### config.mk
export PLATFORM = asap7
export DESIGN_NAME = vga_mem_arbiter_flat
export DESIGN_NICKNAME = d
export VERILOG_FILES = /design/src/rtl/vga_mem_arbiter_if.sv /design/src/rtl/vga_mem_arbiter.sv /design/src/flat_wrapper.sv
export SDC_FILE = /design/constraint.sdc
export NUM_CORES = 1
export LEC_CHECK = 0
export BUFFER_PORTS_ARGS = -buffer_cell BUFx2_ASAP7_75t_R
export CORE_UTILIZATION = 29
export CORNER = WC
export DETAILED_ROUTE_END_ITERATION = 8
export GPL_TIMING_DRIVEN = 1
export HOLD_SLACK_MARGIN = 5.0
export PLACE_DENSITY = 0.58
export SETUP_SLACK_MARGIN = 5.0
export SYNTH_ARGS = -nofsm -noshare
export SYNTH_HDL_FRONTEND = slang
export SYNTH_SLANG_ARGS = --single-unit
### constraint.sdc
# times in ps, capacitances in fF
create_clock -name clk -period 660 [get_ports clk]
set_input_delay 165 -clock clk [delete_from_list [all_inputs] [get_ports clk]]
set_output_delay 165 -clock clk [all_outputs]
set_load 2 [all_outputs]
### src/rtl/vga_mem_arbiter_if.sv
// Client/RAM bundle for the frame-memory arbiter.
// The slave view is the arbiter; the master view is the clients plus the RAM.
interface vga_mem_arbiter_if #(
    parameter int ADDR_W = 16,
    parameter int DATA_W = 32
);
    logic              cam_req;
    logic [ADDR_W-1:0] cam_addr;
    logic [DATA_W-1:0] cam_wdata;
    logic              cam_ack;
    logic              hps_req;
    logic [ADDR_W-1:0] hps_addr;
    logic              hps_ack;
    logic              hps_rvalid;
    logic              buf_req;
    logic [ADDR_W-1:0] buf_addr;
    logic              buf_ack;
    logic              buf_rvalid;
    logic              conv_req;
    logic [ADDR_W-1:0] conv_addr;
    logic [DATA_W-1:0] conv_wdata;
    logic              conv_ack;
    logic [ADDR_W-1:0] mem_addr;
    logic [DATA_W-1:0] mem_wdata;
    logic              mem_we;
    logic [DATA_W-1:0] mem_rdata;
    logic [DATA_W-1:0] rdata;
    logic              busy;
    logic              starve_err;

    modport slave (
        input  cam_req, cam_addr, cam_wdata, hps_req, hps_addr, buf_req, buf_addr,
               conv_req, conv_addr, conv_wdata, mem_rdata,
        output cam_ack, hps_ack, hps_rvalid, buf_ack, buf_rvalid, conv_ack,
               mem_addr, mem_wdata, mem_we, rdata, busy, starve_err
    );

    modport master (
        output cam_req, cam_addr, cam_wdata, hps_req, hps_addr, buf_req, buf_addr,
               conv_req, conv_addr, conv_wdata, mem_rdata,
        input  cam_ack, hps_ack, hps_rvalid, buf_ack, buf_rvalid, conv_ack,
               mem_addr, mem_wdata, mem_we, rdata, busy, starve_err
    );
endinterface

### src/rtl/vga_mem_arbiter.sv
// Frame-memory arbiter: CAM strict priority, round-robin HPS/BUF/CONV,
// tagged read return and sticky starvation flag.
module vga_mem_arbiter #(
    parameter int ADDR_W       = 16,
    parameter int DATA_W       = 32,
    parameter int RD_LAT       = 1,
    parameter int STARVE_LIMIT = 1023
) (
    input  logic             clk,
    input  logic             rst_n,
    vga_mem_arbiter_if.slave bus
);
    // state    | meaning
    // PTR_HPS  | HPS has first claim on the next non-CAM slot
    // PTR_BUF  | BUF has first claim on the next non-CAM slot
    // PTR_CONV | CONV has first claim on the next non-CAM slot
    typedef enum logic [1:0] {PTR_HPS = 2'd0, PTR_BUF = 2'd1, PTR_CONV = 2'd2} ptr_t;
    typedef enum logic [1:0] {TAG_NONE = 2'd0, TAG_HPS = 2'd1, TAG_BUF = 2'd2} tag_t;

    localparam int CNT_W = $clog2(STARVE_LIMIT + 1);
    localparam logic [CNT_W-1:0] WAIT_MAX = CNT_W'(STARVE_LIMIT);

    ptr_t              ptr_q, ptr_d;
    logic              gnt_cam, gnt_hps, gnt_buf, gnt_conv;
    logic [ADDR_W-1:0] addr_q, addr_c;
    logic [DATA_W-1:0] wdata_q, wdata_c, rdata_q;
    logic              we_c;
    tag_t              issue_tag;
    tag_t              tag_pipe [RD_LAT];
    tag_t              tag_tail;
    logic              pipe_busy;
    logic              hps_rvalid_q, buf_rvalid_q, starve_q;
    logic [CNT_W-1:0]  hps_wait_q, buf_wait_q, conv_wait_q;
    logic [CNT_W-1:0]  hps_wait_d, buf_wait_d, conv_wait_d;

    always_ff @(posedge clk or negedge rst_n) begin
        if (!rst_n) ptr_q <= PTR_HPS;
        else        ptr_q <= ptr_d;
    end

    always_comb begin
        gnt_cam  = 1'b0;
        gnt_hps  = 1'b0;
        gnt_buf  = 1'b0;
        gnt_conv = 1'b0;
        ptr_d    = ptr_q;
        if (bus.cam_req) begin
            gnt_cam = 1'b1;
        end else begin
            case (ptr_q)
                PTR_HPS: begin
                    if      (bus.hps_req)  gnt_hps  = 1'b1;
                    else if (bus.buf_req)  gnt_buf  = 1'b1;
                    else if (bus.conv_req) gnt_conv = 1'b1;
                end
                PTR_BUF: begin
                    if      (bus.buf_req)  gnt_buf  = 1'b1;
                    else if (bus.conv_req) gnt_conv = 1'b1;
                    else if (bus.hps_req)  gnt_hps  = 1'b1;
                end
                default: begin
                    if      (bus.conv_req) gnt_conv = 1'b1;
                    else if (bus.hps_req)  gnt_hps  = 1'b1;
                    else if (bus.buf_req)  gnt_buf  = 1'b1;
                end
            endcase
            if      (gnt_hps)  ptr_d = PTR_BUF;
            else if (gnt_buf)  ptr_d = PTR_CONV;
            else if (gnt_conv) ptr_d = PTR_HPS;
        end
    end

    // Idle cycles replay the last issued address/data so the RAM pins stay quiet.
    always_comb begin
        addr_c    = addr_q;
        wdata_c   = wdata_q;
        we_c      = 1'b0;
        issue_tag = TAG_NONE;
        if (gnt_cam) begin
            addr_c  = bus.cam_addr;
            wdata_c = bus.cam_wdata;
            we_c    = 1'b1;
        end else if (gnt_hps) begin
            addr_c    = bus.hps_addr;
            issue_tag = TAG_HPS;
        end else if (gnt_buf) begin
            addr_c    = bus.buf_addr;
            issue_tag = TAG_BUF;
        end else if (gnt_conv) begin
            addr_c  = bus.conv_addr;
            wdata_c = bus.conv_wdata;
            we_c    = 1'b1;
        end
    end

    assign tag_tail = tag_pipe[RD_LAT-1];

    always_ff @(posedge clk or negedge rst_n) begin
        if (!rst_n) begin
            addr_q       <= '0;
            wdata_q      <= '0;
            rdata_q      <= '0;
            hps_rvalid_q <= 1'b0;
            buf_rvalid_q <= 1'b0;
            for (int i = 0; i < RD_LAT; i++) tag_pipe[i] <= TAG_NONE;
        end else begin
            addr_q      <= addr_c;
            wdata_q     <= wdata_c;
            tag_pipe[0] <= issue_tag;
            for (int i = 1; i < RD_LAT; i++) tag_pipe[i] <= tag_pipe[i-1];
            hps_rvalid_q <= (tag_tail == TAG_HPS);
            buf_rvalid_q <= (tag_tail == TAG_BUF);
            if (tag_tail != TAG_NONE) rdata_q <= bus.mem_rdata;
        end
    end

    always_comb begin
        pipe_busy = 1'b0;
        for (int i = 0; i < RD_LAT; i++)
            if (tag_pipe[i] != TAG_NONE) pipe_busy = 1'b1;
    end

    function automatic logic [CNT_W-1:0] wait_next(input logic req, input logic ack,
                                                   input logic [CNT_W-1:0] cnt);
        if (!req || ack)     return '0;
        if (cnt == WAIT_MAX) return cnt;
        return cnt + 1'b1;
    endfunction

    assign hps_wait_d  = wait_next(bus.hps_req,  gnt_hps,  hps_wait_q);
    assign buf_wait_d  = wait_next(bus.buf_req,  gnt_buf,  buf_wait_q);
    assign conv_wait_d = wait_next(bus.conv_req, gnt_conv, conv_wait_q);

    always_ff @(posedge clk or negedge rst_n) begin
        if (!rst_n) begin
            hps_wait_q  <= '0;
            buf_wait_q  <= '0;
            conv_wait_q <= '0;
            starve_q    <= 1'b0;
        end else begin
            hps_wait_q  <= hps_wait_d;
            buf_wait_q  <= buf_wait_d;
            conv_wait_q <= conv_wait_d;
            if (hps_wait_d == WAIT_MAX || buf_wait_d == WAIT_MAX || conv_wait_d == WAIT_MAX)
                starve_q <= 1'b1;
        end
    end

    assign bus.cam_ack    = gnt_cam;
    assign bus.hps_ack    = gnt_hps;
    assign bus.buf_ack    = gnt_buf;
    assign bus.conv_ack   = gnt_conv;
    assign bus.mem_addr   = addr_c;
    assign bus.mem_wdata  = wdata_c;
    assign bus.mem_we     = we_c;
    assign bus.rdata      = rdata_q;
    assign bus.hps_rvalid = hps_rvalid_q;
    assign bus.buf_rvalid = buf_rvalid_q;
    assign bus.starve_err = starve_q;
    assign bus.busy       = bus.cam_req | bus.hps_req | bus.buf_req | bus.conv_req | pipe_busy;
endmodule
### src/flat_wrapper.sv
// flat-port wrapper written by rule: the top's interface ports become plain ports
module vga_mem_arbiter_flat 
#(
    parameter int ADDR_W       = 16,
    parameter int DATA_W       = 32,
    parameter int RD_LAT       = 1,
    parameter int STARVE_LIMIT = 1023
)
  (clk, rst_n, bus_cam_req, bus_cam_addr, bus_cam_wdata, bus_hps_req, bus_hps_addr, bus_buf_req, bus_buf_addr, bus_conv_req, bus_conv_addr, bus_conv_wdata, bus_mem_rdata, bus_cam_ack, bus_hps_ack, bus_hps_rvalid, bus_buf_ack, bus_buf_rvalid, bus_conv_ack, bus_mem_addr, bus_mem_wdata, bus_mem_we, bus_rdata, bus_busy, bus_starve_err);
  vga_mem_arbiter_if #(.ADDR_W(ADDR_W), .DATA_W(DATA_W)) bus_i ();
  input  logic clk;
  input  logic rst_n;
  input wire logic [$bits(bus_i.cam_req)-1:0] bus_cam_req;
  input wire logic [$bits(bus_i.cam_addr)-1:0] bus_cam_addr;
  input wire logic [$bits(bus_i.cam_wdata)-1:0] bus_cam_wdata;
  input wire logic [$bits(bus_i.hps_req)-1:0] bus_hps_req;
  input wire logic [$bits(bus_i.hps_addr)-1:0] bus_hps_addr;
  input wire logic [$bits(bus_i.buf_req)-1:0] bus_buf_req;
  input wire logic [$bits(bus_i.buf_addr)-1:0] bus_buf_addr;
  input wire logic [$bits(bus_i.conv_req)-1:0] bus_conv_req;
  input wire logic [$bits(bus_i.conv_addr)-1:0] bus_conv_addr;
  input wire logic [$bits(bus_i.conv_wdata)-1:0] bus_conv_wdata;
  input wire logic [$bits(bus_i.mem_rdata)-1:0] bus_mem_rdata;
  output wire logic [$bits(bus_i.cam_ack)-1:0] bus_cam_ack;
  output wire logic [$bits(bus_i.hps_ack)-1:0] bus_hps_ack;
  output wire logic [$bits(bus_i.hps_rvalid)-1:0] bus_hps_rvalid;
  output wire logic [$bits(bus_i.buf_ack)-1:0] bus_buf_ack;
  output wire logic [$bits(bus_i.buf_rvalid)-1:0] bus_buf_rvalid;
  output wire logic [$bits(bus_i.conv_ack)-1:0] bus_conv_ack;
  output wire logic [$bits(bus_i.mem_addr)-1:0] bus_mem_addr;
  output wire logic [$bits(bus_i.mem_wdata)-1:0] bus_mem_wdata;
  output wire logic [$bits(bus_i.mem_we)-1:0] bus_mem_we;
  output wire logic [$bits(bus_i.rdata)-1:0] bus_rdata;
  output wire logic [$bits(bus_i.busy)-1:0] bus_busy;
  output wire logic [$bits(bus_i.starve_err)-1:0] bus_starve_err;
  assign bus_i.cam_req = bus_cam_req;
  assign bus_i.cam_addr = bus_cam_addr;
  assign bus_i.cam_wdata = bus_cam_wdata;
  assign bus_i.hps_req = bus_hps_req;
  assign bus_i.hps_addr = bus_hps_addr;
  assign bus_i.buf_req = bus_buf_req;
  assign bus_i.buf_addr = bus_buf_addr;
  assign bus_i.conv_req = bus_conv_req;
  assign bus_i.conv_addr = bus_conv_addr;
  assign bus_i.conv_wdata = bus_conv_wdata;
  assign bus_i.mem_rdata = bus_mem_rdata;
  assign bus_cam_ack = bus_i.cam_ack;
  assign bus_hps_ack = bus_i.hps_ack;
  assign bus_hps_rvalid = bus_i.hps_rvalid;
  assign bus_buf_ack = bus_i.buf_ack;
  assign bus_buf_rvalid = bus_i.buf_rvalid;
  assign bus_conv_ack = bus_i.conv_ack;
  assign bus_mem_addr = bus_i.mem_addr;
  assign bus_mem_wdata = bus_i.mem_wdata;
  assign bus_mem_we = bus_i.mem_we;
  assign bus_rdata = bus_i.rdata;
  assign bus_busy = bus_i.busy;
  assign bus_starve_err = bus_i.starve_err;
  vga_mem_arbiter #(.ADDR_W(ADDR_W), .DATA_W(DATA_W), .RD_LAT(RD_LAT), .STARVE_LIMIT(STARVE_LIMIT)) u_core (.clk(clk), .rst_n(rst_n), .bus(bus_i));
endmodule
### After elaboration in Yosys (flattened, before gate mapping)

Index checks and enable logic that the tools add are counted.

* register bits: 117
* input port bits: 166
* output and inout bits: 89
* word-level logic and storage cells: 99

* $add $sub $neg: 3
* equal/unequal tests: 9
* muxes and demuxes: 59
* bitwise operators: 5
* reduce and logical (&&, ||, !) cells: 12

Operator list (count)
* two-way mux 32 bit: 4
* two-way mux 10 bit: 12
* two-way mux 16 bit: 4
* equality test 10 bit, second input constant: 6
* adder 10 x 1 -> 10 bit, second input constant: 3
* two-way mux 1 bit: 30
* two-way mux 2 bit: 6
* case mux 1 bit (2 select lines): 3
* logical OR 1 bit: 5
* equality test 2 x 1 -> 1 bit, second input constant: 2
* OR 1 bit: 4
* logical NOT 1 bit: 3
* nonzero test 3 bit: 1
* equality test 2 bit, second input constant: 1
* logical NOT 2 bit: 1
* AND reduction 2 bit: 1
* nonzero test 2 bit: 1
* inverter 1 bit: 1

### Longest topological paths before layout

Gate-level depths: netlist of the first run.

* depth after elaboration: 14
* gate-level depth with buffers: 9
* gate-level depth less buffers: 7

### Least setup slack after synthesis of the first run

No wires, ideal clock.

* kind: input-to-output
* start point: input bus_hps_req
* end point: output bus_mem_addr[11]
* arrival time: 492.4 ps
* data required time: 495.0 ps
* path slack: 2.6 ps
* stages on the path: 8
* buffers on the path: 2
* path through: BUFx6f -> AO21x1 -> AO211x2 -> BUFx6f -> OR2x2 -> AO21x1 -> OA211x2 -> AO221x1

* word-level cells in the longest chain between the ends: 8
* elaborated cells on any way between the ends: 19
* those cells by class: mux: 19

RTL lines
* from (decl): line flat_wrapper.sv:16 `input wire logic [$bits(bus_i.hps_req)-1:0] bus_hps_req;`
* two-way mux 1 bit, on equally long branches: line vga_mem_arbiter.sv:52, vga_mem_arbiter.sv:63, vga_mem_arbiter.sv:59
* case mux 1 bit (2 select lines) / two-way mux 1 bit (equally long branches): line vga_mem_arbiter.sv:50, vga_mem_arbiter.sv:62
* two-way mux 1 bit, or another cell as far along: line vga_mem_arbiter.sv:47 `if (bus.cam_req) begin`
* two-way mux 1 bit / case mux 1 bit (2 select lines) (equally long branches): line vga_mem_arbiter.sv:47, vga_mem_arbiter.sv:50
* two-way mux 16 bit / two-way mux 1 bit (equally long branches): line vga_mem_arbiter.sv:89, vga_mem_arbiter.sv:47
* two-way mux 16 bit / two-way mux 1 bit (equally long branches): line vga_mem_arbiter.sv:86, vga_mem_arbiter.sv:47
* two-way mux 16 bit *: line vga_mem_arbiter.sv:83 `end else if (gnt_hps) begin`
* two-way mux 16 bit *: line vga_mem_arbiter.sv:79 `if (gnt_cam) begin`
* to (decl): line flat_wrapper.sv:30 `output wire logic [$bits(bus_i.mem_addr)-1:0] bus_mem_addr;`

Mark *: on every way between the ends. The rest lies on a longest branch, timed or not. The select of a mux whose other input is x is not followed.

### Final worst setup path of the first run

* start point: register u_core.ptr_q[1]
* end point: output bus_mem_addr[11]

* word-level cells in the longest chain between the ends: 8
* elaborated cells on any way between the ends: 15
* those cells by class: eq/ne: 1; mux: 13; reduce/logical: 1

RTL lines
* from (decl): line vga_mem_arbiter.sv:23 `ptr_t ptr_q, ptr_d;`
* from (signal assigned): line vga_mem_arbiter.sv:38 `else ptr_q <= ptr_d;`
* equality test 2 x 1 -> 1 bit / logical NOT 2 bit (equally long branches): line vga_mem_arbiter.sv:50 `case (ptr_q)`
* case mux 1 bit (2 select lines): line vga_mem_arbiter.sv:50
* two-way mux 1 bit (2 in series): line vga_mem_arbiter.sv:47
* two-way mux 16 bit: line vga_mem_arbiter.sv:89 `end else if (gnt_conv) begin`
* two-way mux 16 bit: line vga_mem_arbiter.sv:86 `end else if (gnt_buf) begin`
* two-way mux 16 bit *: line vga_mem_arbiter.sv:83
* two-way mux 16 bit *: line vga_mem_arbiter.sv:79

Marks and branches as above.

==> flow_summary.yaml, run 1 <==
outcome:
  status: "finished, violations left"
  violations: "setup timing"
hold_path:
  min_path_type: "in -> async"
placed_design:
  place_inst: 1110
  portBuffers: 254
  dp_hpwl_microns: 1670
  placed_area_sq_um: 118
  gp_congestion: 0.556
critical_path:
  crit_chain: "BUFx6f, INVx3, AO21x1, AO211x2, INVx3, AO21x1, OA211x2, AO221x1, BUFx3"
  path_class: "reg -> out"
  cp.arrival_ps: 559
  critPathLaunch: "u_core.ptr_q[1]$_DFFE_PN0P_"
  crit_end: "bus_mem_addr[11]"
  worstSetupEndpointType: "output pin"
  critPathSlowestCell: "DFFASRHQNx1"
  regToRegStartpoint: "u_core.conv_wait_q[0]$_DFF_PN0_"
  r2r-end: "u_core.conv_wait_q[3]$_DFF_PN0_"
  cp-start-kind: "flop"
  critPathRequiredTime_ps: 495
  critPathMaxFanout: 7
  cp_slowest_stage_delay_ps: 93
  r2r_setup_slack_ps: 154
  worstRegToRegCells: 6
clock_tree:
  numCtsBuffers: 17
  cts_buffer_depth: 2
  clockRootBuffer: "BUFx4"
  worstSkewPairLatency_ps: 122
  cts.sinks: 117
  htreeDepth: 4
  cts_tree: "done"
  clkTransAtPathRegs_ps: 23
routing:
  post_drt_wl_per_cell_microns: 1.95
  wl_m2_microns: 856
  vias: 7382
  final_antenna_net_count: 0
  drc: 0
  first_iter_violations: 194
  totalWireLength_microns: 2330
  drt_first_pass_iters: 4
  m4_length_microns: 302
  vias_per_cell: 6.17
  wl_m3_microns: 1020
timing:
  hold_violations: 0
  fin_crit_sh_pct: 110
  rsz0062_at_grt: "yes"
  max_slew_margin_pct: 29.9
  setup_viol: 49
  period_minus_slack_ps: 724
  worst_pin_slew_ps: 224
  hold_slack_ps: 59.7
  fmaxAchievable_mhz: 1380
  fin_ws_ps: -63.7
  finClkSkew_ps: 7.70
  maxSlewViolCount: 0
global_route:
  grt_pass1_vias: 6925
  grt_use_m4_pct: 4.96
  use_m2_pct: 15.4
  grt_usage_pct: 7.39
  grt_pass1_wl_microns: 3600
  busiest_layer: "M2"
  grt_use_m3_pct: 13.3
  globalRouteOverflowTotal: 0
  grt_start_max_net_pins: 65
finish:
  area_delta_synth_final_pct: 49.7
  drive_gt1_share_pct: 53.5
  instances_no_fill: 1197
  final_cell_area_sq_um: 133
  nets: 1222
  n_antenna_cell: 0
floorplan:
  core_sq_um: 301
  dieArea_sq_um: 380
  rows: 64
  io_pins: 255
  fp.dieH_microns: 19.5
  start_util_pct: 29.4
  die_x_microns: 19.5
synthesis:
  ys_ff_latch: 117
  syn_area_per_cell_sq_um: 0.152
  yosys_warnings: 1
  yosys.area.top_type: "DFFASRHQNx1"
  synthArstFlopShare_pct: 100
  syn-cell-area_sq_um: 88.7
  synth_top_area_share_pct: 50.0
  synth-seq-area-share_pct: 50.0
  yosysUniqueCellTypes: 40
  synth_ff_type: "DFFASRHQNx1"
  syn-instance-count: 585
  synth_area_leaders: "DFFASRHQNx1, AO21x1, OA211x2"
run:
  maxCapViolations: 0
power_and_ir_drop:
  p_per_area_mw_per_mm2: 4380
  p_leak_nw: 1390
  ir_drop_mv: 1.43
==> per-stage QoR <==
step / TNS [ps] / setup slack [ps] / power, mW / util (%)
2_1_floorplan: 0 / 8.24 / 0.299 / -
3_3_place_gp: -758 / -28.5 / 0.365 / 39.3
3_5_place_dp: -787 / -30.5 / 0.365 / 39.3
4_1_cts: -2655 / -66.4 / 0.580 / 43.5
5_1_grt: -3574 / -84.2 / 0.602 / 44.0
6_report: -2532 / -63.7 / 0.581 / 44.0
==> what timing repair did <==
item                       CTS  global route
cloned                       8             0
hold endpoints to repair     0             0
resized for setup          125            12
setup endpoints to repair   50            50
hold buffers                 0             0
pin swaps                   11            16
setup buffers               32            15
==> synthesized netlist by cell type (2+ instances only) <==
library cell and n:
BUFx6f 5, AND3x1 4, AOI21x1 5, INVx1 52, AO21x1 93, BUFx2 32
OA211x2 45, OR5x1 5, NOR2x1 34, AO221x1 4, XNOR2x2 3, AND5x1 2
AO222x2 12, BUFx3 5, AND2x2 12, DFFASRHQNx1 117, OR2x2 21, OAI21x1 10
XOR2x2 10, OA21x2 22, OR4x1 3, OR3x1 13, NAND2x1 57, AO211x2 3
==> critical path, delay by kind of cell (launching register included) <==
family	cells	cell delay [ps]
buffers and inverters	4	111
flip-flops	1	93
AO/OA/AOI/OAI	5	230
==> state kept, by name, summed over array words and instances, names as in the netlist <==
| signal | count |
|---|---|
| u_core.ptr_q | 2 |
| u_core.bus.hps_rvalid | 1 |
| u_core.bus.rdata | 32 |
| u_core.hps_wait_q | 10 |
| u_core.bus.buf_rvalid | 1 |
| u_core.wdata_q | 32 |
| u_core.buf_wait_q | 10 |
| u_core.tag_pipe | 2 |
| u_core.conv_wait_q | 10 |
| u_core.bus.starve_err | 1 |
| u_core.addr_q | 16 |
==> power by group <==
group	internal (mW)	switching (mW)
clock	0.108	0.0729
combinational	0.121	0.0948
sequential	0.164	0.0186
==> worst min-delay path by stage <==
stage,depth (start not counted),slack [ps],start,end
floorplan,1,84,u_core.tag_pipe[0]$_DFF_PN0_,u_core.bus.hps_rvalid$_DFF_PN0_
detailed placement,1,93,u_core.tag_pipe[0]$_DFF_PN0_,u_core.bus.hps_rvalid$_DFF_PN0_
CTS,1,68,rst_n,u_core.wdata_q[19]$_DFF_PN0_
global route,1,56,rst_n,u_core.wdata_q[15]$_DFF_PN0_
global placement,1,92,u_core.tag_pipe[0]$_DFF_PN0_,u_core.bus.hps_rvalid$_DFF_PN0_
finish,1,60,rst_n,u_core.wdata_q[15]$_DFF_PN0_
==> layout by cell type (no fill, tap or decap), types with 2 or more instances in the layout <==
cell type,instances
INVx4,4
AO21x2,2
BUFx12f,10
BUFx8,2
BUFx5,2
OAI21x1,10
AO222x2,12
AO21x1,92
AND3x1,3
BUFx10,18
OR5x1,5
AOI21x1,5
XOR2x2,10
DFFASRHQNx1,117
AO221x1,4
OR4x1,3
INVx1,51
BUFx6f,30
INVx3,6
AND2x2,12
AND5x1,2
OR2x2,21
OA21x2,22
NOR2x1,34
BUFx2,294
NAND2x2,21
TIEHIx1,117
BUFx3,44
AO211x2,3
INVx5,2
XNOR2x2,3
OR3x1,13
NAND2x1,36
OA211x2,45
==> cell families after synthesis <==
logic type | Yosys count | share of synthesized area, %
AO/OA/AOI/OAI | 199 | 24.3
AND/OR/NAND/NOR | 156 | 16.1
flip-flops | 117 | 50.0
buffers and inverters | 97 | 6.79
XOR/XNOR | 15 | 2.75
other | 1 | 0.0493
==> per-layer routing <==
layer	share of wire [%]	vias up
M7	0	-
M6	0	0
M5	6.4	2
M4	13	154
M3	44	482
M2	37	3908
M1	-	2836
==> final cells by class <==
cell class	count	area, sq um
timing repair buffer	379	32.4
clock inverter	10	0.846
multi-input combinational	370	39.6
tie	117	5.12
inverter	54	2.43
sequential	117	44.4
tap	128	3.73
fill	1488	169
clock buffer	22	4.20
No activity file was read; power rests on OpenSTA's default activity.
==> run 2, diff against run 1 <==
--- a/config.mk
+++ b/config.mk
@@ -9,9 +9,10 @@
 export CORE_UTILIZATION = 29
 export CORNER = WC
 export DETAILED_ROUTE_END_ITERATION = 8
+export GPL_ROUTABILITY_DRIVEN = 0
 export GPL_TIMING_DRIVEN = 1
 export HOLD_SLACK_MARGIN = 5.0
-export PLACE_DENSITY = 0.58
+export PLACE_DENSITY = 0.62
 export SETUP_SLACK_MARGIN = 5.0
 export SYNTH_ARGS = -nofsm -noshare
 export SYNTH_HDL_FRONTEND = slang
==> flow_summary.yaml, run 2 (synthesis gave the netlist of run 1 again) <==
critical_path:
  worstRegToRegCells: 6
  regToRegStartpoint: "u_core.conv_wait_q[0]$_DFF_PN0_"
  critPathLaunch: "u_core.ptr_q[1]$_DFFE_PN0P_"
  critPathMaxFanout: 6
  critPathRequiredTime_ps: 495
  cp-start-kind: "flop"
  worstSetupEndpointType: "output pin"
  r2r_setup_slack_ps: 153
  r2r-end: "u_core.conv_wait_q[3]$_DFF_PN0_"
  cp.arrival_ps: 579
  path_class: "reg -> out"
floorplan:
  io_pins: 255
  dieArea_sq_um: 380
  fp.dieH_microns: 19.5
  die_x_microns: 19.5
  rows: 64
  core_sq_um: 301
  start_util_pct: 29.4
global_route:
  grt_usage_pct: 7.28
  grt_start_max_net_pins: 65
  grt_pass1_wl_microns: 3570
  grt_pass1_vias: 6988
  globalRouteOverflowTotal: 0
clock_tree:
  htreeDepth: 4
  worstSkewPairLatency_ps: 123
  holdBufCountCts: 0
  numCtsBuffers: 17
  clockRootBuffer: "BUFx4"
  cts_buffer_depth: 2
  cts.sinks: 117
  clkTransAtPathRegs_ps: 23
  cts_tree: "done"
routing:
  drt_first_pass_iters: 4
  highest-signal-layer: "M5"
  totalWireLength_microns: 2280
  vias: 7460
  post_drt_wl_per_cell_microns: 1.91
  vias_per_cell: 6.25
  drc: 0
  first_iter_violations: 159
  final_antenna_net_count: 0
  wl_m3_microns: 1000
  m4_length_microns: 300
  wl_m2_microns: 846
timing:
  max_slew_margin_pct: 35.1
  maxSlewViolCount: 0
  setup_viol: 50
  period_minus_slack_ps: 744
  fmaxAchievable_mhz: 1340
  rsz0062_at_grt: "yes"
  hold_violations: 0
  fin_crit_sh_pct: 113
  hold_slack_ps: 63.3
  finClkSkew_ps: 8.68
  worst_pin_slew_ps: 208
  fin_ws_ps: -84.2
placed_design:
  place_ws_ps: -32.2
  place_inst: 1111
  portBuffers: 254
  dp_hpwl_microns: 1640
power_and_ir_drop:
  p_per_area_mw_per_mm2: 4310
  p_clk_share_pct: 30.3
  p_int_uw: 377
  p_seq_share_pct: 32.7
  combPwrFrac_pct: 37.1
  p_total_uw: 563
  swShare_pct: 32.8
  ir_drop_mv: 1.43
  p_switching_uw: 184
  p_leak_nw: 1350
run:
  maxCapViolations: 0
finish:
  nets: 1218
  area_delta_synth_final_pct: 47.2
  final_cell_mix: "BUFx2, DFFASRHQNx1, TIEHIx1"
  instances_no_fill: 1193
  utilization_pct: 43.3
  n_antenna_cell: 0
  final_common_cell: "BUFx2"
  drive_gt1_share_pct: 53.2
hold_path:
  min_path_type: "in -> async"
outcome:
  violations: "setup timing"
  status: "finished, violations left"
-- run 2: cell count changes in the layout (fill, tap and decap cells not counted), sizes merged --
cell  delta
AO21     +1
INV      +1
BUF      -6
-- run 2: power groups by stage --
stage / clock (mW) / combinational [mW] / sequential (mW)
after floorplan: 0 / 0.117 / 0.182
after global placement: 0 / 0.179 / 0.185
after detailed placement: 0 / 0.179 / 0.185
after CTS: 0.174 / 0.198 / 0.183
after global routing: 0.179 / 0.219 / 0.185
final: 0.170 / 0.209 / 0.184
-- run 2: metal layers --
metal  track usage [%]  vias to the layer above
M1                   -                     2829
M2                16.0                     3960
M3                12.9                      517
M4                4.35                      154
M5                2.84                        0
M6                   0                        0
M7                   0                        -
-- run 2: how the worst max path moves through the flow --
| stage | endpoint | depth (start not counted) |
|---|---|---|
| floorplan | bus_mem_addr[11] | 8 |
| global placement | bus_mem_addr[7] | 9 |
| detailed placement | bus_mem_addr[9] | 9 |
| CTS | bus_mem_addr[7] | 8 |
| global route | bus_mem_addr[2] | 8 |
| finish | bus_mem_addr[11] | 8 |
-- run 2: metrics by stage --
stage	area, sq um	setup TNS, ps
after global routing	131	-4679
after detailed placement	118	-583
final	131	-3695
after global placement	118	-508
after floorplan	93.9	0
after CTS	127	-3831
-- run 2: timing repair --
action / CTS / global route
setup buffers: 18 / 21
endpoints found under the setup margin: 50 / 50
pin swaps: 14 / 11
gates resized for setup: 59 / 50
cloned: 10 / 1
-- run 2: cell type report --
type	count	area [sq um]
clock buffers	21	3.79
clock inverters	11	0.933
fillers	1478	171
inverters	54	2.45
multi-input cells	371	39.7
flip-flops and latches	117	44.4
well taps	128	3.73
tie cells	117	5.12
repair buffers	374	30.5
-- run 2: critical path: stages (launching register included) --
cell and delay (ps):
DFFASRHQNx1 118, BUFx3 47, AO211x2 52, BUFx6f 37
OR2x2 35, AO21x1 29, OA211x2 51, AO221x1 51
BUFx3 33
==> run 3, diff against run 2 <==
--- a/config.mk
+++ b/config.mk
@@ -13,6 +13,7 @@
 export GPL_TIMING_DRIVEN = 1
 export HOLD_SLACK_MARGIN = 5.0
 export PLACE_DENSITY = 0.62
+export RECOVER_POWER = 50
 export SETUP_SLACK_MARGIN = 5.0
 export SYNTH_ARGS = -nofsm -noshare
 export SYNTH_HDL_FRONTEND = slang
==> flow_summary.yaml, run 3 (synthesis gave the netlist of run 1 again) <==
routing:
  vias: 7468
  drc: 0
  first_iter_violations: 197
  wl_m3_microns: 1010
  final_antenna_net_count: 0
  post_drt_wl_per_cell_microns: 1.92
  m4_length_microns: 301
  drt_first_pass_iters: 3
  wl_m2_microns: 841
  totalWireLength_microns: 2290
  vias_per_cell: 6.26
clock_tree:
  cts_buffer_depth: 2
  cts.sinks: 117
  numCtsBuffers: 17
  clkTransAtPathRegs_ps: 23
  htreeDepth: 4
  worstSkewPairLatency_ps: 122
  clockRootBuffer: "BUFx4"
  cts_tree: "done"
  holdBufCountCts: 0
finish:
  area_delta_synth_final_pct: 47.0
  drive_gt1_share_pct: 53.2
  final_cell_area_sq_um: 130
  nets: 1218
  final_common_cell: "BUFx2"
  seq_area_sq_um: 44.4
  instances_no_fill: 1193
  multi_input_area_sq_um: 39.7
  final_cell_mix: "BUFx2, DFFASRHQNx1, TIEHIx1"
  nFillCells: 1479
  n_antenna_cell: 0
timing:
  period_minus_slack_ps: 745
  finClkSkew_ps: 8.42
  hold_violations: 0
  max_slew_margin_pct: -40.2
  rsz0062_at_grt: "yes"
  fin_crit_sh_pct: 113
  hold_slack_ps: 71.5
  fin_ws_ps: -84.9
  fmaxAchievable_mhz: 1340
  maxSlewViolCount: 167
  worst_pin_slew_ps: 449
  setup_viol: 50
critical_path:
  critPathMaxFanout: 6
  worstSetupEndpointType: "output pin"
  critPathSlowestCell: "DFFASRHQNx1"
  cp_slowest_stage_delay_ps: 118
  critPathBufInv: 3
  critPathRequiredTime_ps: 495
  path_common_cell: "BUFx3"
  path_class: "reg -> out"
  cp-start-kind: "flop"
  cp.arrival_ps: 580
  crit_family: "compound AO/OA/AOI/OAI gates"
  crit_chain: "BUFx3, AO211x2, BUFx6f, OR2x2, AO21x1, OA211x2, AO221x1, BUFx3"
power_and_ir_drop:
  p_seq_share_pct: 32.6
  p_switching_uw: 184
  p_int_uw: 377
  p_clk_share_pct: 30.2
  p_per_area_mw_per_mm2: 4320
  p_leak_nw: 1340
  combPwrFrac_pct: 37.1
  ir_drop_mv: 1.43
  swShare_pct: 32.7
floorplan:
  dieArea_sq_um: 380
  fp.dieH_microns: 19.5
  die_x_microns: 19.5
  rows: 64
  start_util_pct: 29.4
  core_sq_um: 301
  io_pins: 255
global_route:
  grt_start_max_net_pins: 65
  globalRouteOverflowTotal: 0
  grt_usage_pct: 7.28
  grt_pass1_vias: 6988
  grt_pass1_wl_microns: 3570
hold_path:
  min_path_type: "in -> reg"
placed_design:
  place_ws_ps: -32.2
  placed_area_sq_um: 118
  portBuffers: 254
  place_inst: 1111
  dp_hpwl_microns: 1640
outcome:
  status: "finished, violations left"
  violations: "slew limit, setup timing"
run:
  maxCapViolations: 0
==> run 3: metal layers <==
metal	global-route usage, %	up-vias	share of wire [%]
M7	0	-	0
M1	-	2829	-
M4	4.35	154	13
M2	16.0	3967	37
M5	2.84	0	5.9
M6	0	0	0
M3	12.9	518	44
==> run 3: timing repair <==
item	4_1_cts	5_1_grt
setup buffers	18	21
gates resized for setup	59	50
endpoints found under the setup margin	50	50
pin swaps	14	11
gates cloned	10	1
==> run 3: metrics by stage <==
stage | utilization, % | power [mW] | TNS, ps
detailed placement | 39.3 | 0.365 | -583
global placement | 39.3 | 0.364 | -508
global route | 43.2 | 0.584 | -4679
finish | 43.2 | 0.563 | -3707
CTS | 42.2 | 0.554 | -3831
floorplan | - | 0.299 | 0
==> run 3: power groups by stage <==
stage / logic (mW) / registers, mW / clock network, mW
after CTS: 0.198 / 0.183 / 0.174
after detailed placement: 0.179 / 0.185 / 0
after global routing: 0.219 / 0.186 / 0.179
after floorplan: 0.117 / 0.182 / 0
after global placement: 0.179 / 0.185 / 0
final: 0.209 / 0.184 / 0.170
==> run 3: path summary, 6_finish.rpt <==
check / startpoint / end / slack, ps / cells after the start
max: u_core.ptr_q[1]$_DFFE_PN0P_ / bus_mem_addr[11] / -85 / 8
min in group asynchronous: rst_n / u_core.wdata_q[20]$_DFF_PN0_ / 118 / 1
max reg2reg: u_core.conv_wait_q[0]$_DFF_PN0_ / u_core.conv_wait_q[3]$_DFF_PN0_ / 153 / 6
min reg2reg: u_core.tag_pipe[0]$_DFF_PN0_ / u_core.bus.hps_rvalid$_DFF_PN0_ / 82 / 1
max in group asynchronous: rst_n / u_core.addr_q[11]$_DFF_PN0_ / 233 / 2
min: bus_mem_rdata[15] / u_core.bus.rdata[15]$_DFFE_PN0P_ / 71 / 2
==> run 3: area by class of cell <==
class	instances	share of cell area (%)
timing repair buffer	374	23.2
sequential	117	34.0
multi-input combinational	371	30.4
tie	117	3.93
tap	128	2.86
clock buffer	21	2.91
inverter	54	1.88
clock inverter	11	0.716
